`src/rtl/fetch_unit.sv`:
```
// Instruction fetch stage with IF/ID pipeline register.
//
// Holds the PC, drives the icache read port, latches fetched instructions
// into IF/ID, and stops fetching once a halt opcode is fetched on the
// correct path. Redirects that arrive while the PC is stalled are
// remembered and applied on the next PC advance.
//
// Ports:
//   CLK, RST          clock (rising edge), synchronous active-high reset
//   pc_en             PC advance enable from the hazard unit
//   pipe1_en          IF/ID latch enable from the hazard unit
//   flushed1          IF/ID flush from the hazard unit
//   ihit, imemload    icache hit and fetched instruction
//   pc_src            next-PC source (diaosi_types_pkg encoding)
//   branch_sel        branch taken
//   branch_addr, jump_addr, jr_addr   redirect targets
//   imemREN, imemaddr icache read enable and fetch address (= PC)
//   instr_o, npc_o, valid_o           IF/ID instruction, PC+4, valid
//   halted_o          fetch stopped by a halt
//   fetch_cnt         number of instructions latched into IF/ID

package diaosi_types_pkg;
    typedef enum logic [1:0] {
        SEQ_DIAOSI    = 2'd0,
        BRANCH_DIAOSI = 2'd1,
        JUMP_DIAOSI   = 2'd2,
        JR_DIAOSI     = 2'd3
    } pc_src_t;
endpackage

module fetch_unit
    import diaosi_types_pkg::*;
#(
    parameter logic [31:0] RESET_PC = 32'h00000000,
    parameter logic [5:0]  HALT_OP  = 6'b111111
) (
    input  logic        CLK,
    input  logic        RST,
    input  logic        pc_en,
    input  logic        pipe1_en,
    input  logic        flushed1,
    input  logic        ihit,
    input  logic [31:0] imemload,
    input  logic [1:0]  pc_src,
    input  logic        branch_sel,
    input  logic [31:0] branch_addr,
    input  logic [31:0] jump_addr,
    input  logic [31:0] jr_addr,
    output logic        imemREN,
    output logic [31:0] imemaddr,
    output logic [31:0] instr_o,
    output logic [31:0] npc_o,
    output logic        valid_o,
    output logic        halted_o,
    output logic [31:0] fetch_cnt
);

    typedef enum logic {FETCH, HALTED} state_t;

    state_t      state, state_next;
    logic [31:0] pc, pc_next;
    logic        pend, pend_next;
    logic [31:0] pend_addr, pend_addr_next;
    logic [31:0] cnt_q;

    pc_src_t     src;
    logic        redirect;
    logic [31:0] target;
    logic [31:0] pc_plus4;
    logic        halt_hit;

    assign src      = pc_src_t'(pc_src);
    assign pc_plus4 = pc + 32'd4;

    always_comb begin
        redirect = 1'b0;
        target   = '0;
        case (src)
            BRANCH_DIAOSI: begin
                redirect = branch_sel;
                target   = branch_addr;
            end
            JUMP_DIAOSI: begin
                redirect = 1'b1;
                target   = jump_addr;
            end
            JR_DIAOSI: begin
                redirect = 1'b1;
                target   = jr_addr;
            end
            default: ;
        endcase
    end

    // A halt fetched alongside a redirect or flush is wrong-path and ignored.
    assign halt_hit = ihit && pc_en && !flushed1 && !redirect
                      && (imemload[31:26] == HALT_OP);

    always_comb begin
        state_next     = state;
        pc_next        = pc;
        pend_next      = pend;
        pend_addr_next = pend_addr;
        case (state)
            FETCH: begin
                if (pc_en) begin
                    pend_next = 1'b0;
                    if (redirect)  pc_next = target;
                    else if (pend) pc_next = pend_addr;
                    else           pc_next = pc_plus4;
                    if (halt_hit)  state_next = HALTED;
                end else if (redirect) begin
                    // Newest redirect during a stall overwrites any older one.
                    pend_next      = 1'b1;
                    pend_addr_next = target;
                end
            end
            HALTED: ;
            default: state_next = FETCH;
        endcase
    end

    always_ff @(posedge CLK) begin
        if (RST) begin
            state     <= FETCH;
            pc        <= RESET_PC;
            pend      <= 1'b0;
            pend_addr <= '0;
        end else begin
            state     <= state_next;
            pc        <= pc_next;
            pend      <= pend_next;
            pend_addr <= pend_addr_next;
        end
    end

    always_ff @(posedge CLK) begin
        if (RST) begin
            instr_o <= '0;
            npc_o   <= '0;
            valid_o <= 1'b0;
            cnt_q   <= '0;
        end else if (flushed1) begin
            instr_o <= '0;
            npc_o   <= '0;
            valid_o <= 1'b0;
        end else if (pipe1_en && ihit) begin
            instr_o <= imemload;
            npc_o   <= pc_plus4;
            valid_o <= 1'b1;
            cnt_q   <= cnt_q + 32'd1;
        end
    end

    assign imemREN   = (state == FETCH);
    assign imemaddr  = pc;
    assign halted_o  = (state == HALTED);
    assign fetch_cnt = cnt_q;

endmodule
```
`config.mk`:
```
export PLATFORM = ihp-sg13g2
export DESIGN_NAME = fetch_unit
export DESIGN_NICKNAME = d
export VERILOG_FILES = /design/src/rtl/fetch_unit.sv
export SDC_FILE = /design/constraint.sdc
export NUM_CORES = 1
export LEC_CHECK = 0
export ABC_AREA = 1
export ABC_CLOCK_PERIOD_IN_PS = 4200
export BUFFER_PORTS_ARGS = -buffer_cell sg13g2_buf_2
export CORE_UTILIZATION = 30
export CTS_BUF_LIST = sg13g2_buf_2 sg13g2_buf_4 sg13g2_buf_8
export CTS_CLUSTER_SIZE = 6
export DETAILED_ROUTE_END_ITERATION = 12
export HOLD_SLACK_MARGIN = 0.1
export PLACE_DENSITY_LB_ADDON = 0.25
export SLEW_MARGIN = 20
export SYNTH_ARGS = -nofsm -noshare
export SYNTH_HDL_FRONTEND = slang
export SYNTH_SLANG_ARGS = --single-unit
```
`constraint.sdc`:
```
create_clock -name CLK -period 4.2 [get_ports CLK]
set_input_delay 0.42 -clock CLK [delete_from_list [all_inputs] [get_ports CLK]]
set_output_delay 0.42 -clock CLK [all_outputs]
set_load 0.01 [all_outputs]
```
==> summary.txt <==
Status
  – Status: finished with violations
  – Failing checks: fanout limit

Logic synthesis
  – Top area cells in the synthesized netlist: dfrbpq_1 51%, a21oi_1 7.0%, o21ai_1 6.7%, nand2_1 6.6%, inv_1 4.9%
  – Post-synthesis sequential area ratio: between 50% and 60%
  – Synth Cell Area: 15,540 µm²
  – Library cells used by synthesis: 32
  – Mapped Cells: 1,021
  – Seq cells post-synth: 163
  – Post-synth top area share: 51.40%
  – Prevailing post-synth register cell: dfrbpq_1
  – Synth warn: 1
  – Yosys top cell by area: dfrbpq_1
  – Mean post-synth cell area: 15.22 µm²

STA
  – Max-fanout violation count: 1
  – Fin crit share: 63.89%
  – Fmax: 372.7 MHz
  – Worst Skew: between 0.005 and 0.006 ns
  – Endpoints failing setup: 0
  – RSZ-0062 raised after global routing: false
  – Hold Violations, Final: 0
  – Setup TNS: 0 ns
  – Final min period: 2.683 ns
  – Slew of the pin with the lowest slew margin: between 0.3 and 0.4 ns
  – Slew Limit Fails: 0
  – Max-slew headroom: 84.80%

Power
  – Net Sw Frac: 18.16%
  – Pint: 3.156 mW
  – Switch Pwr: 0.7008 mW
  – Sequential share of power: 57.3%
  – PD cells: 190.0 nW/µm²
  – Max VDD drop: 0.003524 V
  – Part of the power in combinational logic: 7.9%
  – Leakage: 1976 nW
  – Clk pwr share: 34.8%

Setup path
  – Reg2reg setup slack: 1.52 ns
  – Crit path DAT: 2.86 ns
  – Worst setup EP type: flop
  – Critical Path RT: 4.38 ns
  – R2R cell count: 24
  – CP Launch Type: flop
  – Reg2reg end: imemaddr[29]$_SDFFE_PP0P_
  – Max FO, Critical Path: 6
  – Worst r2r src: imemaddr[2]$_SDFFE_PP0P_
  – Worst Setup Path Type: flop to flop

Global route
  – GRT Total Usage: 7.498%
  – Vias in the first global route: a little under 9,000
  – Initial antenna violation count: 0
  – Grt ovf: 0
  – Largest net degree at the start of global routing: 17
  – First-pass GRT wire length: 59.16 mm

Clock tree
  – Worst-Skew Late Latency: 0.30 ns
  – CTS tree: done
  – Clk root buf: buf_8
  – TritonCTS buffer count: 49
  – Worst-case clock buffer depth: 3
  – Hold-fix buffers, CTS: 0
  – Post-CTS sizing: 0
  – # Post-CTS Setup Buffers: 0
  – CTS sink cnt: 163
  – Htree depth: 5
  – CTS clock-pin slew for the worst setup and hold paths: roughly 0.030 ns

Placed design
  – Routability cong.: approximately 0.58
  – Buffers on Ports: 267
  – Placed Cells: around 1,500
  – DP HPWL: 32.46 mm

Route
  – DR pass1 iterations: 4
  – Total wire length: 39.73 mm
  – Post-route ant nets: 0
  – DRC violations left: 0
  – Vias per std cell: 5.307
  – Drt initial violations: between 300 and 400
  – Drt wl/cell: 26.12 µm
  – DR vias: 8,072

Min path
  – Worst Hold Class: flop to flop
  – Hold endpoint: instr_o[7]$_SDFFE_PP0P_
  – Hold path startpoint: instr_o[7]$_SDFFE_PP0P_
  – Hold depth: 2

Die
  – Io pins: 268
  – Die height: approximately 260 µm
  – DIE WIDTH: 262.6 µm
  – Full die area: 68,940 µm²
  – Core Area: just over 50,000 µm²
  – Tap cell count: 0
  – Starting Density: a little under a third
  – Rows: 59

Layout
  – Final #Nets: 1,657
  – # diodes: 0
  – Share of cells above drive strength 1: about 24%
  – Layout Cells excl Fill: 1,521
  – Area delta synth->final: 30.74%

Job
  – Max-cap violation count: 0
-- area by class of cell --
| cell class | instances | area, µm² |
|---|---|---|
| Clock inverter | 3 | 16.33 |
| Sequential cell | 163 | 7985 |
| Fill cell | 3284 | 30320 |
| Timing Repair Buffer | 352 | 3039 |
| Multi-Input combinational cell | 648 | 6136 |
| Tie cell | 163 | 1183 |
| Inverter | 143 | 796.5 |
| Clock buffer | 49 | 1156 |
-- layer usage --
metal   vias to the layer above  GRT usage, %  wire, µm
Metal4                        0       0.07506       448
Metal1                     4360             -         -
Metal2                     3662         15.92     18780
Metal5                        -             0         0
Metal3                       50         14.08     20500
-- power groups by stage --
| stage | Combinational [mW] | Clock [mW] | Sequential, mW |
|---|---|---|---|
| floorplan | 0.164 | 0 | 2.23 |
| global placement | 0.306 | 0 | 2.23 |
| detailed placement | 0.308 | 0 | 2.23 |
| CTS | 0.310 | 1.37 | 2.21 |
| global route | 0.348 | 1.44 | 2.22 |
| finish | 0.306 | 1.34 | 2.21 |
-- Yosys cell counts, types with 8 or more instances --
cell type,count
a22oi_1,12
dfrbpq_1,163
and3_1,24
a221oi_1,40
nor2_1,41
nand3_1,25
xnor2_1,20
o21ai_1,115
nand2_1,141
nor2_2,18
nor2b_1,8
inv_1,141
nand2_2,20
a21oi_1,120
buf_1,55
nor3_1,32
-- worst max-delay path by stage --
| stage | startpoint | to | slack, ns |
|---|---|---|---|
| 2_1_floorplan | ihit | fetch_cnt[24]$_SDFFE_PP0P_ | 1.81 |
| 4_1_cts | imemaddr[2]$_SDFFE_PP0P_ | imemaddr[29]$_SDFFE_PP0P_ | 1.51 |
| 6_report | imemaddr[2]$_SDFFE_PP0P_ | imemaddr[29]$_SDFFE_PP0P_ | 1.52 |
| 3_3_place_gp | ihit | fetch_cnt[24]$_SDFFE_PP0P_ | 1.56 |
| 3_5_place_dp | ihit | fetch_cnt[24]$_SDFFE_PP0P_ | 1.47 |
| 5_1_grt | imemaddr[2]$_SDFFE_PP0P_ | imemaddr[29]$_SDFFE_PP0P_ | 1.24 |
-- sequential cells by signal, indices dropped and copies added, names as in the netlist --
| name | flops |
|---|---|
| fetch_cnt | 32 |
| halted_o | 1 |
| imemaddr | 32 |
| instr_o | 32 |
| npc_o | 32 |
| pend | 1 |
| pend_addr | 32 |
| valid_o | 1 |
-- kinds of logic after synthesis --
family                 Yosys count  synth area share [%]
flip-flops                     163                 51.40
other                            1               0.04671
AND/OR/NAND/NOR                335                 18.77
buffers and inverters          209                 9.063
AO/OA/AOI/OAI                  290                 18.58
XOR/XNOR                        23                 2.149
-- stage by stage --
| step | util [%] | power (mW) | area (µm²) | hold WS (ns) | setup WS (ns) |
|---|---|---|---|---|---|
| floorplan | - | 2.393 | 16710 | 0.2665 | 1.810 |
| global placement | 37.80 | 2.534 | 19140 | 0.2734 | 1.559 |
| detailed placement | 37.80 | 2.537 | 19140 | 0.2777 | 1.469 |
| CTS | 40.12 | 3.889 | 20310 | 0.2686 | 1.514 |
| global route | 40.12 | 4.001 | 20310 | 0.2750 | 1.238 |
| finish | 40.12 | 3.859 | 20310 | 0.2836 | 1.517 |
-- critical path, stage by stage (launching register included) --
cell and delay, ns:
dfrbpq_1 0.24, nand2_2 0.08, nor2_2 0.10, nand2_2 0.08, nor2_2 0.09, nand2_2 0.07, nor2_2 0.08, nand2_2 0.08
nor2_2 0.09, nand2_2 0.07, nor2_2 0.08, nand2_2 0.07, nor2_2 0.08, nand2_2 0.07, nor2_2 0.09, nand3_1 0.19
nor2_2 0.11, nand3_1 0.23, nor2_2 0.11, nand2_2 0.13, nor2_2 0.12, nand3b_1 0.13, nand2_2 0.06, nand2_2 0.05
a21oi_2 0.06
-- layout by cell type, fill, tap and decap left out, drive strengths merged --
master	netlist	layout
and2	7	7
nor2	59	59
tiehi	1	163
dfrbpq	163	163
nand4	5	5
and3	25	25
o21ai	115	115
nand2	161	161
nor2b	11	11
xor2	3	3
a21oi	123	123
xnor2	20	20
nand2b	6	6
nand3	25	25
nand3b	2	2
inv	143	146
a221oi	40	40
nor3	34	34
buf	66	401
a22oi	12	12
(Power assumes the default switching activity.)
